`config.mk`:
```
export PLATFORM = ihp-sg13g2
export DESIGN_NAME = cam_frame_writer
export DESIGN_NICKNAME = d
export VERILOG_FILES = /design/src/rtl/cam_frame_writer.sv
export SDC_FILE = /design/constraint.sdc
export NUM_CORES = 1
export LEC_CHECK = 0
export BUFFER_PORTS_ARGS = -buffer_cell sg13g2_buf_4
export CAP_MARGIN = 20
export CORE_ASPECT_RATIO = 0.5
export CORE_MARGIN = 18
export CORE_UTILIZATION = 40
export DETAILED_ROUTE_END_ITERATION = 12
export GPL_TIMING_DRIVEN = 0
export RECOVER_POWER = 100
export SYNTH_ARGS = -nofsm -noshare
export SYNTH_HDL_FRONTEND = slang
export SYNTH_SLANG_ARGS = --single-unit
```
`constraint.sdc`:
```
create_clock -name clk -period 3.48 [get_ports clk]
set_input_delay 0.348 -clock clk [delete_from_list [all_inputs] [get_ports clk]]
set_output_delay 0.348 -clock clk [all_outputs]
set_load 0.01 [all_outputs]
```
`src/rtl/cam_frame_writer.sv`:
```
// Drains fixed-length bursts of RGB565 words from the camera FIFO and writes them to
// SDRAM as linear frames, ping-ponging between two frame buffers.
module cam_frame_writer #(
    parameter int                BURST_LEN   = 8,
    parameter int                FRAME_WORDS = 307200,
    parameter int                ADDR_W      = 24,
    parameter logic [ADDR_W-1:0] BASE0       = 24'h000000,
    parameter logic [ADDR_W-1:0] BASE1       = 24'h080000,
    parameter int                CNT_W       = 10
) (
    input  logic              clk,
    input  logic              rst_n,
    input  logic              enable,
    input  logic [CNT_W-1:0]  cam_data_count,
    input  logic [15:0]       cam_dout,
    output logic              cam_rd_en,
    output logic              wr_req,
    output logic [ADDR_W-1:0] wr_addr,
    input  logic              wr_ack,
    input  logic              wr_next,
    output logic [15:0]       wr_data,
    output logic              frame_done,
    output logic              disp_frame_sel,
    output logic              busy
);

    localparam int                IDX_W      = (BURST_LEN > 1) ? $clog2(BURST_LEN) : 1;
    localparam logic [IDX_W-1:0]  LAST_IDX   = IDX_W'(BURST_LEN - 1);
    localparam logic [CNT_W:0]    CNT_BURST  = (CNT_W + 1)'(BURST_LEN);
    localparam logic [ADDR_W-1:0] BURST_STEP = ADDR_W'(BURST_LEN);
    localparam logic [ADDR_W-1:0] FRAME_END  = ADDR_W'(FRAME_WORDS);

    typedef enum logic [2:0] {
        S_IDLE,
        S_FILL,
        S_REQ,
        S_STREAM,
        S_ADV
    } state_t;

    state_t            state;
    logic              write_sel;
    logic [ADDR_W-1:0] word_ptr;
    logic [IDX_W-1:0]  rd_cnt;
    logic [IDX_W-1:0]  cap_cnt;
    logic [IDX_W-1:0]  idx;
    logic              cap_pend;
    logic [15:0]       line_buf [BURST_LEN];

    logic              count_ok;
    logic              last_of_frame;

    assign count_ok      = {1'b0, cam_data_count} >= CNT_BURST;
    assign last_of_frame = (word_ptr + BURST_STEP) == FRAME_END;

    // FIFO data arrives one cycle after its strobe, so capture follows the delayed strobe.
    always_ff @(posedge clk) begin
        if (state == S_FILL && cap_pend) begin
            line_buf[cap_cnt] <= cam_dout;
        end
    end

    always_ff @(posedge clk or negedge rst_n) begin
        if (!rst_n) begin
            state          <= S_IDLE;
            write_sel      <= 1'b0;
            word_ptr       <= '0;
            rd_cnt         <= '0;
            cap_cnt        <= '0;
            idx            <= '0;
            cap_pend       <= 1'b0;
            cam_rd_en      <= 1'b0;
            wr_req         <= 1'b0;
            wr_addr        <= '0;
            wr_data        <= '0;
            frame_done     <= 1'b0;
            disp_frame_sel <= 1'b1;
            busy           <= 1'b0;
        end else begin
            frame_done <= 1'b0;
            case (state)
                S_IDLE: begin
                    if (enable && count_ok) begin
                        state     <= S_FILL;
                        cam_rd_en <= 1'b1;
                        busy      <= 1'b1;
                        rd_cnt    <= '0;
                        cap_cnt   <= '0;
                        cap_pend  <= 1'b0;
                    end
                end

                S_FILL: begin
                    cap_pend <= cam_rd_en;
                    if (cam_rd_en) begin
                        rd_cnt <= rd_cnt + 1'b1;
                        if (rd_cnt == LAST_IDX) begin
                            cam_rd_en <= 1'b0;
                        end
                    end
                    if (cap_pend) begin
                        cap_cnt <= cap_cnt + 1'b1;
                        if (cap_cnt == LAST_IDX) begin
                            state   <= S_REQ;
                            wr_req  <= 1'b1;
                            wr_addr <= (write_sel ? BASE1 : BASE0) + word_ptr;
                        end
                    end
                end

                // wr_addr is only loaded on REQ entry, so it stays stable until the ack.
                S_REQ: begin
                    if (wr_ack) begin
                        state   <= S_STREAM;
                        wr_req  <= 1'b0;
                        idx     <= '0;
                        wr_data <= line_buf[0];
                    end
                end

                S_STREAM: begin
                    if (wr_next) begin
                        if (idx == LAST_IDX) begin
                            state      <= S_ADV;
                            idx        <= '0;
                            frame_done <= last_of_frame;
                        end else begin
                            idx     <= idx + 1'b1;
                            wr_data <= line_buf[idx + 1'b1];
                        end
                    end
                end

                S_ADV: begin
                    if (last_of_frame) begin
                        word_ptr       <= '0;
                        disp_frame_sel <= write_sel;
                        write_sel      <= ~write_sel;
                    end else begin
                        word_ptr <= word_ptr + BURST_STEP;
                    end
                    state <= S_IDLE;
                    busy  <= 1'b0;
                end

                default: begin
                    state     <= S_IDLE;
                    cam_rd_en <= 1'b0;
                    wr_req    <= 1'b0;
                    busy      <= 1'b0;
                end
            endcase
        end
    end

endmodule

```
Word level (Yosys, flattened, before mapping)
Memories as Yosys holds them, arrays and structs flattened.
Index checks and enable logic that the tools add are counted.
- add/subtract/negate cells: 5
- multiply operators: 0
- div/mod/pow operators: 0
- magnitude comparators: 1
- equality and inequality tests: 16
- shifts and indexed selects: 0
- mux-type cells: 38
- bitwise gates (word level): 4
- reduce and logical (&&, ||, !) cells: 19
- operators with widths (operator ; count):
    16-bit two-way mux ; 3
    3-bit two-way mux ; 12
    16-bit one-hot mux with 2 select lines ; 1
    20-bit by 24-bit adder with 24-bit output ; 1
    24-bit by 4-bit adder with 24-bit output, second input constant ; 1
    24-bit by 19-bit == test with 1-bit output, second input constant ; 1
    24-bit two-way mux ; 1
    20-bit two-way mux ; 1
    3-bit one-hot mux with 2 select lines ; 3
    2-bit != test, second input constant ; 7
    3-bit == test, second input constant ; 4
    1-bit two-way mux ; 12
    3-bit one-hot mux with 4 select lines ; 1
    3-bit AND reduction ; 4
    10-bit by 4-bit >= comparator with 1-bit output, second input constant ; 1
    3-bit by 1-bit adder with 3-bit output, second input constant ; 3
    3-bit OR reduction ; 3
    2-bit AND reduction ; 4
    4-bit AND reduction ; 2
    3-bit by 2-bit == test with 1-bit output, second input constant ; 2
    1-bit one-hot mux with 3 select lines ; 2
    6-bit AND reduction ; 1
    1-bit inverter ; 4
    1-bit one-hot mux with 2 select lines ; 2
    other kinds (5) ; 7
- bits in registers: 83
- bits in latches: 0
- RAM bits: 128
- ROM bits: 0
- bits of input ports: 31
- output and inout bits: 45
- word-level logic and storage cells: 98
- memories kept: 1
- memory list (memory ; depth ; width ; read ports ; clocked after memory_dff ; write ports ; RTL line ; text):
    line_buf ; 8 ; 16 ; 2 ; 0 ; 1 ; 48 ; logic [15:0] line_buf [BURST_LEN];

Depth between registers and ports, before layout
Gate-level depths: netlist of the first run.
- depth after elaboration: 5
- gate-level depth with buffers: 9
- depth with buffers taken out: 5

Worst setup path after synthesis of the first run
No wires, ideal clock.
- path type: flip-flop to flip-flop
- from: register word_ptr[5]
- to: register disp_frame_sel
- library setup time: 122 ps
- arrival time: 1198 ps
- data required time: 3358 ps
- setup slack: 2160 ps
- cell stages (with the launch flop): 8
- period minus slack after synthesis: 1320 ps
- path through: dfrbpq_1 buf_8 and4_2 and4_1 buf_8 nand3_1 nor4_2 mux2_1
- cells in the longest elaborated chain, start to end: 3
- RTL lines (item ; RTL line ; text):
    from (decl) ; 43 ; logic [ADDR_W-1:0] word_ptr;
    from (signal assigned) ; 140 ; word_ptr <= word_ptr + BURST_STEP;
    24-bit by 4-bit adder with 24-bit output ; 54 ; assign last_of_frame = (word_ptr + BURST_STEP) == FRAME_END;
    24-bit by 19-bit == test with 1-bit output ; 54 ;
    2-bit AND reduction (no source line) ; - ;
    to (signal assigned) ; 137 ; disp_frame_sel <= write_sel;
    to (decl) ; 23 ; output logic disp_frame_sel,
No other way between the ends.
A chain may end at the register's enable or synchronous reset.

Worst setup path after layout of the first run
- from: register idx[2]
- to: register wr_data[4]
- cells in the longest elaborated chain, start to end: 5
- elaborated cells between the ends (all ways): 8
- classes of those cells: add/sub (1); eq/ne (2); mux (3); reduce/logical (1); memory (1)
- RTL lines (item ; RTL line ; text):
    from (decl) ; 46 ; logic [IDX_W-1:0] idx;
    from (signal assigned) ; 128 ; idx <= idx + 1'b1;
    3-bit by 1-bit adder with 3-bit output ; 129 ; wr_data <= line_buf[idx + 1'b1];
    memory 8 x 16 bit ; - ;
    16-bit two-way mux ; 123 ; if (idx == LAST_IDX) begin
    16-bit two-way mux ; 122 ; if (wr_next) begin
    16-bit one-hot mux with 2 select lines ; 81 ; case (state)
    to (signal assigned) ; 117 ; wr_data <= line_buf[0];
    to (signal assigned) ; 129 ;
    to (decl) ; 21 ; output logic [15:0] wr_data,
Parallel ways exist; a longest one is shown, timed or not. The select of a mux whose other input is x is not followed.

==> results of run 1 <==
[kinds of logic after synthesis]
logic type | after synthesis | synth area share
compound gates | 98 | 0.0537
mux | 180 | 0.203
flops | 205 | 0.567
xor+xnor | 27 | 0.0221
other cells | 2 | 0.000820
buf+inv | 116 | 0.0558
simple gates | 191 | 0.0974
[worst reg2reg max path: cells and delay by family (launching register included)]
family / cells / stage delay, ns
buf+inv: 7 / 1.50
compound gates: 2 / 0.18
flops: 1 / 0.16
simple gates: 1 / 0.08
[placed cells by master, fill, tap and decap left out, types with 11 or more instances in the layout]
cell type / netlist / layout
a21oi_1: 13 / 14
o21ai_1: 63 / 63
nand2_1: 44 / 45
nand3_1: 18 / 18
dlygate4sd2_1: 0 / 28
buf_1: 44 / 141
a22oi_1: 12 / 12
mux2_1: 162 / 162
mux4_1: 16 / 16
buf_16: 0 / 33
dfrbpq_1: 205 / 205
inv_1: 30 / 30
nor4_1: 11 / 12
nor3_1: 41 / 44
xnor2_1: 20 / 20
buf_4: 12 / 11
nor2_1: 27 / 28
tiehi: 1 / 128
[per-layer routing]
metal / wire (um) / global-route usage / vias to the layer above
Metal1: - / - / 3426
Metal2: 18000 / 0.179 / 3020
Metal3: 15500 / 0.121 / 128
Metal4: 1060 / 0.00156 / 8
Metal5: 81 / 0.000606 / -
[cell type report]
| cell class | count | area [um2] |
|---|---|---|
| timing repair buffer | 101 | 1000 |
| sequential | 205 | 10000 |
| inverter | 30 | 163 |
| multi-input combinational | 496 | 6610 |
| tie | 131 | 951 |
| clock buffer | 34 | 1520 |
| fill | 2428 | 22800 |
| buffer | 86 | 695 |
[path summary, 6_finish.rpt]
path	end	slack (ns)	cells after the start
setup / recovery	wr_data[4]	1.43	10
hold reg to reg	wr_addr[20]	0.28	2
hold / removal	wr_addr[20]	0.28	2
min in group asynchronous	wr_addr[9]	0.52	2
max in group asynchronous	wr_addr[11]	2.23	5
setup reg to reg	wr_data[4]	1.43	10
[sequential cells by signal, summed over array words and instances (netlist names)]
register,count
busy,1
cam_rd_en,1
cap_cnt,3
cap_pend,1
disp_frame_sel,1
frame_done,1
idx,3
line_buf,128
rd_cnt,3
state,3
word_ptr,21
wr_addr,21
wr_data,16
wr_req,1
write_sel,1
[where the power goes]
part / switching [mW] / internal, mW
sequential: 0.221 / 4.00
clock: 0.695 / 1.40
combinational: 0.686 / 0.749
[metrics by stage]
stage	cells	instance area, um2
floorplan	948	18600
global placement	1001	19400
detailed placement	1049	19800
CTS	1083	21300
global route	1083	21000
finish	1083	21000
==> run_results.csv, run 1 <==
group,metric,value,unit
clock_tree,numClockSinks,205,
routing,drc,0,
worst_setup_path,cp-startpoint,"idx[2]",
synth,yosysUniqueCellTypes,40,
place,io_buffers,53,
routing,drtIter0Drc,384,
floorplanning,start_util,0.404,
sta,setup_slack,1.43,ns
place,place.detailed.hpwl,26100,um
global_routing,grt_pass1_vias,7150,
clock_tree,cts_tree,"done",
cells_and_area,layout-drive-gt1-share,0.0508,
floorplanning,die_h,185,um
synth,yosys.area.top_type,"dfrbpq_1",
floorplanning,fp.coreArea,43800,um2
routing,routed_wl,34600,um
global_routing,overflow,0,
clock_tree,clk_pin_slew_worst_paths,0.03,ns
routing,wire_per_inst,31.9,um
cells_and_area,fin_nets,1113,
cells_and_area,diodes,0,
synth,ys.flop_type,"dfrbpq_1",
synth,yosys_warnings,1,
sta,max_freq,489,MHz
sta,timing.final.crit_share,0.588,
synth,syn_inst,819,
worst_setup_path,critPathRequiredTime,3.60,ns
routing,vias_per_cell,6.08,
sta,hold_violations,0,
synth,synthTopCellsByCount,"dfrbpq_1 (205), mux2_1 (162), o21ai_1 (63)",
clock_tree,clk_latency,0.24,ns
sta,drv_fanout,0,
global_routing,antenna_found_initial,0,
synth,syn_avg_cell_area,21.6,um2
floorplanning,rows,39,
cells_and_area,syn_to_final_growth,18.5,%
sta,grt_setup_unrepaired,"no",
global_routing,grt_max_degree,9,
global_routing,grt_util_all_layers,0.0738,
worst_setup_path,startpoint_type,"flop",
worst_setup_path,crit_slowest_cell,"buf_1",
synth,synth_top_cell_area_share,0.567,
synth,ys_seq_elements,205,
sta,finClkSkew,0.00314,ns
sta,max_slew_margin,0.795,
sta,worst_pin_slew,0.515,ns
routing,drt_first_pass_iters,4,
power,leakage,1570,nW
place,dp_slack,1.57,ns
sta,setup_viol,0,
sta,tns,0,ns
clock_tree,ctsResizeCount,0,
worst_setup_path,cp_num_buf_inv,7,
job,cap_violations,0,
worst_setup_path,r2r_start,"idx[2]",
worst_setup_path,worstPathArrival,2.17,ns
clock_tree,cts_max_level,2,
sta,holdWs,0.283,ns
worst_setup_path,crit_top_cell,"buf_1",
synth,yosysMostFrequentCell,"dfrbpq_1",
place,gp_congestion,0.446,
clock_tree,post-cts-setup-buffers,0,
synth,synth_area,17700,um2
worst_setup_path,critical_path_class,"flop to flop",
clock_tree,clockRootBuffer,"buf_16",
hold_path,min_from,"wr_addr[20]",
clock_tree,ctsHoldBuffers,0,
worst_setup_path,worstPathCellList,"buf_1, buf_1, buf_1, buf_1, buf_1, buf_1, buf_1, a21oi_1, nor2_1, o21ai_1",
floorplanning,nWellTaps,0,
sta,maxSlewViolCount,0,
clock_tree,numCtsBuffers,31,
synth,seq_area_frac_synth,0.567,
outcome,status,"completed",
worst_setup_path,path_delay_family,"buffers and inverters",
global_routing,grt_first_pass_wirelength,52800,um
floorplanning,die_area,61600,um2
worst_setup_path,max_stage_delay,0.31,ns
cells_and_area,fin_util,0.479,
sta,fin_crit,2.05,ns
floorplanning,dieWidth,333,um
floorplanning,io_pins,76,
power,powerDensity,370,nW/um2
routing,ant_nets,0,
power,vdd_drop_max,7.36,mV
power,power.total,7.75,mW
routing,vias,6582,
clock_tree,clockBufferDepth,3,
worst_setup_path,crit_fanout,8,
worst_setup_path,cp-end-kind,"flop",
hold_path,min_path_type,"flop to flop",
synth,synth_area_leaders,"dfrbpq_1 (57%), mux2_1 (17%), mux4_1 (3.4%), o21ai_1 (3.2%), nor3_1 (2.1%)",
(Power assumes the default switching activity.)
==> inputs of run 2 (changes only) <==
Settings changed: ABC_AREA set to 1.
Clock period 3.48 ns to 1.7 ns, I/O delays scaled along.
==> run_results.csv, run 2 <==
group,metric,value,unit
synth,syn_avg_cell_area,17.0,um2
global_routing,overflow,0,
place,dp_slack,-0.841,ns
sta,holdWs,0.119,ns
cells_and_area,syn_to_final_growth,25.2,%
synth,ys.flop_type,"dfrbpq_1",
cells_and_area,fin_cells,1293,
floorplanning,die_area,58300,um2
sta,hold_violations,0,
clock_tree,ctsHoldBuffers,0,
cells_and_area,diodes,0,
place,placed_area,19000,um2
synth,yosys.area.top_type,"dfrbpq_1",
routing,wire_per_inst,30.3,um
global_routing,grt_max_degree,9,
synth,yosysUniqueCellTypes,34,
place,gp_congestion,0.443,
routing,routed_wl,39200,um
cells_and_area,top_regs,"line_buf: 128 flops, word_ptr: 21 flops, wr_addr: 21 flops",
clock_tree,cts_tree,"done",
worst_setup_path,crit_slowest_cell,"nor4_1",
synth,seq_area_frac_synth,0.606,
worst_setup_path,critPathRequiredTime,1.81,ns
routing,vias_per_cell,6.06,
cells_and_area,layout-drive-gt1-share,0.106,
synth,synth_area,16600,um2
place,place.detailed.hpwl,29100,um
floorplanning,rows,37,
clock_tree,numClockSinks,205,
cells_and_area,final_area,20800,um2
worst_setup_path,crit_fanout,8,
sta,finClkSkew,0.00765,ns
sta,timing.final.crit_share,0.950,
global_routing,grt_first_pass_wirelength,58200,um
power,vdd_drop_max,14.6,mV
power,power.total,15.4,mW
cells_and_area,largest_reg_flops,128,
power,leakage,1340,nW
worst_setup_path,critical_path_class,"flop to flop",
worst_setup_path,startpoint_type,"flop",
routing,ant_nets,0,
hold_path,min_path_type,"input pin to flop",
cells_and_area,final_cell_mix,"nand2_1 (218), dfrbpq_1 (203), o21ai_1 (163)",
routing,vias,7839,
sta,grt_setup_unrepaired,"yes",
cells_and_area,fin_util,0.516,
sta,worst_pin_slew,0.320,ns
worst_setup_path,worstPathArrival,1.73,ns
synth,ys_seq_elements,205,
cells_and_area,fin_nets,1323,
sta,setup_viol,0,
sta,tns,0,ns
floorplanning,die_h,180,um
sta,max_freq,619,MHz
sta,fin_crit,1.62,ns
global_routing,antenna_found_initial,0,
worst_setup_path,worstPathCellList,"inv_1, nor2_2, inv_2, nor2_2, inv_1, buf_2, buf_4, nor2_2, inv_1, buf_2, buf_4, a21oi_1, nor4_1, a21oi_1",
outcome,status,"completed",
routing,drc,0,
sta,maxSlewViolCount,0,
worst_setup_path,cp-end-kind,"flop",
synth,synth_top_cell_area_share,0.606,
sta,setup_slack,0.0844,ns
floorplanning,dieWidth,324,um
place,io_buffers,69,
sta,max_slew_margin,0.872,
place,dp.cells,1236,
routing,drt_first_pass_iters,5,
floorplanning,io_pins,76,
worst_setup_path,path_delay_family,"buffers and inverters",
worst_setup_path,cp_num_buf_inv,8,
clock_tree,numCtsBuffers,31,
cells_and_area,layout_commonest_cell,"nand2_1",
clock_tree,clk_pin_slew_worst_paths,0.03,ns
job,cap_violations,0,
clock_tree,clockRootBuffer,"buf_16",
synth,yosys_warnings,1,
clock_tree,clk_latency,0.25,ns
synth,syn_inst,978,
synth,yosysMostFrequentCell,"nand2_1",
floorplanning,nWellTaps,0,
worst_setup_path,r2r_setup_slack,0.08,ns
clock_tree,clockBufferDepth,3,
global_routing,grt_util_all_layers,0.0873,
clock_tree,cts_max_level,2,
global_routing,grt_pass1_vias,7951,
routing,drtIter0Drc,515,
floorplanning,start_util,0.412,
cells_and_area,largest_register,"line_buf",
sta,drv_fanout,0,
power,powerDensity,743,nW/um2
floorplanning,fp.coreArea,40200,um2
synth,synth_area_leaders,"dfrbpq_1 (61%), nand2_1 (9.8%), o21ai_1 (8.9%), a22oi_1 (3.8%), inv_1 (2.8%)",
worst_setup_path,max_stage_delay,0.24,ns
synth,synthTopCellsByCount,"nand2_1 (225), dfrbpq_1 (205), o21ai_1 (163)",
-- run 2: repair_timing --
item | in CTS | in global routing
setup endpoints to repair | 27 | 142
hold endpoints to repair | 0 | 0
pin swaps | 7 | 15
gates resized for setup | 23 | 35
setup buffers | 7 | 16
-- run 2: layer usage --
layer	GRT usage	routed length (um)	vias to the layer above
Metal5	0	86	-
Metal4	0.00294	2120	6
Metal3	0.142	17500	246
Metal2	0.212	19500	3643
Metal1	-	-	3944
-- run 2: power by group --
part | total [mW] | switching, mW | internal, mW
logic | 2.80 | 1.73 | 1.07
clock network | 4.31 | 1.45 | 2.86
registers | 8.31 | 0.410 | 7.90
-- run 2: cell families (layout without fill, tap and decap cells) --
family,count (synthesis),after routing,share of synthesized area
simple gates,341,341,0.162
xor+xnor,17,17,0.0149
compound gates,271,271,0.158
buf+inv,137,323,0.0529
flops,205,205,0.606
mux,5,5,0.00558
other cells,2,131,0.000875
-- run 2: area by class of cell --
type                            instances  area, um2
Sequential cell                       205      10000
Buffer                                 52        415
Fill cell                            2281      19400
Inverter                               85        483
Timing Repair Buffer                  152       1630
Multi-Input combinational cell        634       5720
Tie cell                              131        951
Clock buffer                           34       1520
-- run 2: path summary, 6_finish.rpt --
| check | endpoint | start | depth (start not counted) |
|---|---|---|---|
| worst min register to register | wr_addr[19] | wr_addr[19] | 2 |
| max in group asynchronous | wr_addr[16] | rst_n | 5 |
| worst max-delay path | wr_data[8] | state[1] | 14 |
| worst min-delay path | idx[0] | wr_next | 3 |
| worst max register to register | wr_data[8] | state[1] | 14 |
| min in group asynchronous | state[2] | rst_n | 3 |
-- run 2: tightest hold or removal path, stage by stage --
cell,delay [ns]
buf_4,0.06
nand3_1,0.04
o21ai_1,0.05
==> inputs of run 3 (changes only) <==
Settings changed: CELL_PAD_IN_SITES_DETAIL_PLACEMENT set to 1, CELL_PAD_IN_SITES_GLOBAL_PLACEMENT set to 2, CORE_MARGIN 18 to 17, PLACE_DENSITY_LB_ADDON set to 0.1.
Clock period 1.7 ns to 1.75 ns, I/O delays scaled along.
==> run_results.csv, run 3 (synthesis gave the netlist of run 2 again) <==
group,metric,value,unit
outcome,status,"complete, but fails checks",
outcome,failed_checks,"setup timing",
cells_and_area,fin_cells,1317,
cells_and_area,top_regs,"line_buf: 128 flops, word_ptr: 21 flops, wr_addr: 21 flops",
power,power.total,15.1,mW
global_routing,antenna_found_initial,0,
power,powerDensity,718,nW/um2
clock_tree,numCtsBuffers,31,
cells_and_area,fin_nets,1347,
sta,setup_viol,1,
worst_setup_path,crit_slowest_cell,"dfrbpq_2",
routing,drtIter0Drc,321,
routing,vias,7802,
hold_path,min_path_type,"input pin to flop",
global_routing,grt_first_pass_wirelength,63800,um
sta,finClkSkew,0.00385,ns
clock_tree,clk_pin_slew_worst_paths,0.03,ns
power,p_clk_frac,0.279,
routing,routed_wl,44100,um
clock_tree,ctsHoldBuffers,0,
worst_setup_path,max_stage_delay,0.19,ns
floorplanning,nWellTaps,0,
clock_tree,clockRootBuffer,"buf_16",
power,vdd_drop_max,51.4,mV
floorplanning,io_pins,76,
worst_setup_path,startpoint_type,"flop",
place,dp.cells,1235,
clock_tree,clockBufferDepth,3,
routing,drc,0,
floorplanning,die_area,57300,um2
worst_setup_path,path_delay_family,"buffers and inverters",
place,io_buffers,69,
power,p_int,11.5,mW
place,gp_congestion,0.459,
worst_setup_path,worstPathCellList,"nand2_2, buf_1, buf_1, buf_1, buf_1, buf_1, buf_1, buf_1, buf_1, buf_1, buf_1, buf_1, buf_1, buf_1, buf_1, buf_1, buf_1, inv_1, a21oi_1, nor2_1, nor2b_1",
sta,timing.final.crit_share,1.04,
floorplanning,die_h,178,um
place,place.detailed.hpwl,32600,um
sta,maxSlewViolCount,0,
sta,max_slew_margin,0.850,
worst_setup_path,cp_num_buf_inv,17,
floorplanning,rows,37,
worst_setup_path,critical_path_class,"flop to flop",
cells_and_area,largest_reg_flops,128,
routing,ant_nets,0,
power,power_frac_comb,0.185,
sta,grt_setup_unrepaired,"yes",
worst_setup_path,worstPathArrival,1.94,ns
power,switching_share,0.237,
cells_and_area,final_cell_mix,"nand2_1 (215), dfrbpq_1 (199), o21ai_1 (163)",
clock_tree,numClockSinks,205,
job,cap_violations,0,
cells_and_area,largest_register,"line_buf",
cells_and_area,layout_commonest_cell,"nand2_1",
floorplanning,dieWidth,322,um
clock_tree,clk_latency,0.25,ns
floorplanning,fp.coreArea,40200,um2
worst_setup_path,critPathRequiredTime,1.87,ns
global_routing,grt_util_all_layers,0.0992,
global_routing,grt_max_degree,9,
power,p_switching,3.56,mW
power,leakage,1220,nW
sta,setup_slack,-0.0655,ns
sta,worst_pin_slew,0.377,ns
clock_tree,cts_max_level,2,
power,sequentialPowerShare,0.536,
worst_setup_path,crit_fanout,3,
cells_and_area,diodes,0,
routing,vias_per_cell,5.92,
sta,fin_crit,1.82,ns
clock_tree,cts_tree,"done",
cells_and_area,layout-drive-gt1-share,0.109,
worst_setup_path,crit_top_cell,"buf_1",
worst_setup_path,cp-end-kind,"flop",
routing,wire_per_inst,33.5,um
global_routing,overflow,0,
sta,drv_fanout,0,
sta,max_freq,551,MHz
floorplanning,start_util,0.412,
sta,tns,-0.0655,ns
global_routing,grt_pass1_vias,8263,
place,dp_slack,-0.899,ns
cells_and_area,syn_to_final_growth,26.5,%
cells_and_area,fillCellCount,2653,
sta,hold_violations,0,
routing,drt_first_pass_iters,5,
cells_and_area,fin_util,0.521,
run 3: changes by cell type in the layout (fill, tap and decap cells not counted), moves of 2 or more:
cell / previous run / this run
nand2_2: 9 / 12
dfrbpq_2: 2 / 6
nand2_1: 218 / 215
nor2_1: 33 / 31
buf_1: 116 / 138
dlygate4sd2_1: 30 / 35
buf_8: 4 / 2
inv_4: 2 / 0
nor2_2: 18 / 20
dfrbpq_1: 203 / 199
run 3: final timing paths:
path	startpoint	to	slack, ns	cells after the start
setup / recovery	word_ptr[10]	word_ptr[12]	-0.07	21
hold reg to reg	wr_addr[8]	wr_addr[8]	0.28	2
max in group asynchronous	rst_n	word_ptr[10]	0.34	6
min in group asynchronous	rst_n	wr_data[14]	0.52	2
hold / removal	wr_next	idx[0]	0.11	3
setup reg to reg	word_ptr[10]	word_ptr[12]	-0.07	21
run 3: final cells by class:
cell class / count / area (um2) / share of cell area
plain buffers: 52 / 414 / 0.0197
clock buffers: 34 / 1520 / 0.0725
inverters: 85 / 474 / 0.0226
multi-input cells: 634 / 5750 / 0.274
flip-flops and latches: 205 / 10100 / 0.479
tie cells: 131 / 951 / 0.0453
repair buffers: 176 / 1810 / 0.0861
run 3: timing repair:
action,in CTS,in global routing
resized for setup,27,36
cloned,0,0
endpoints found under the setup margin,41,139
pin swaps,9,18
setup buffers,8,40
run 3: metrics by stage:
| step | hold slack [ns] | cell area, um2 |
|---|---|---|
| floorplan | 0.266 | 17500 |
| global placement | 0.278 | 18500 |
| detailed placement | 0.281 | 18900 |
| CTS | 0.0891 | 20600 |
| global route | 0.115 | 21000 |
| finish | 0.113 | 21000 |
run 3: metal layers:
| layer | routed length [um] | vias to the layer above | GRT usage |
|---|---|---|---|
| Metal1 | - | 4002 | - |
| Metal2 | 22300 | 3661 | 0.226 |
| Metal3 | 20600 | 137 | 0.172 |
| Metal4 | 1150 | 2 | 0.00464 |
| Metal5 | 7 | - | 0 |
run 3: worst reg2reg max path: stages (launching register included):
cell,delay [ns]
dfrbpq_2,0.19
nand2_2,0.08
buf_1,0.10
buf_1,0.09
buf_1,0.07
buf_1,0.07
buf_1,0.08
buf_1,0.07
buf_1,0.07
buf_1,0.07
buf_1,0.07
buf_1,0.07
buf_1,0.07
buf_1,0.07
buf_1,0.06
buf_1,0.07
buf_1,0.07
buf_1,0.07
inv_1,0.05
a21oi_1,0.07
nor2_1,0.06
nor2b_1,0.10
run 3: power by group through the flow:
stage / combinational, mW / sequential [mW] / clock (mW)
4_1_cts: 2.76 / 8.08 / 4.24
3_5_place_dp: 2.66 / 8.12 / 0
5_1_grt: 3.11 / 8.15 / 4.42
6_report: 2.79 / 8.07 / 4.21
3_3_place_gp: 2.48 / 8.10 / 0
2_1_floorplan: 1.51 / 8.04 / 0
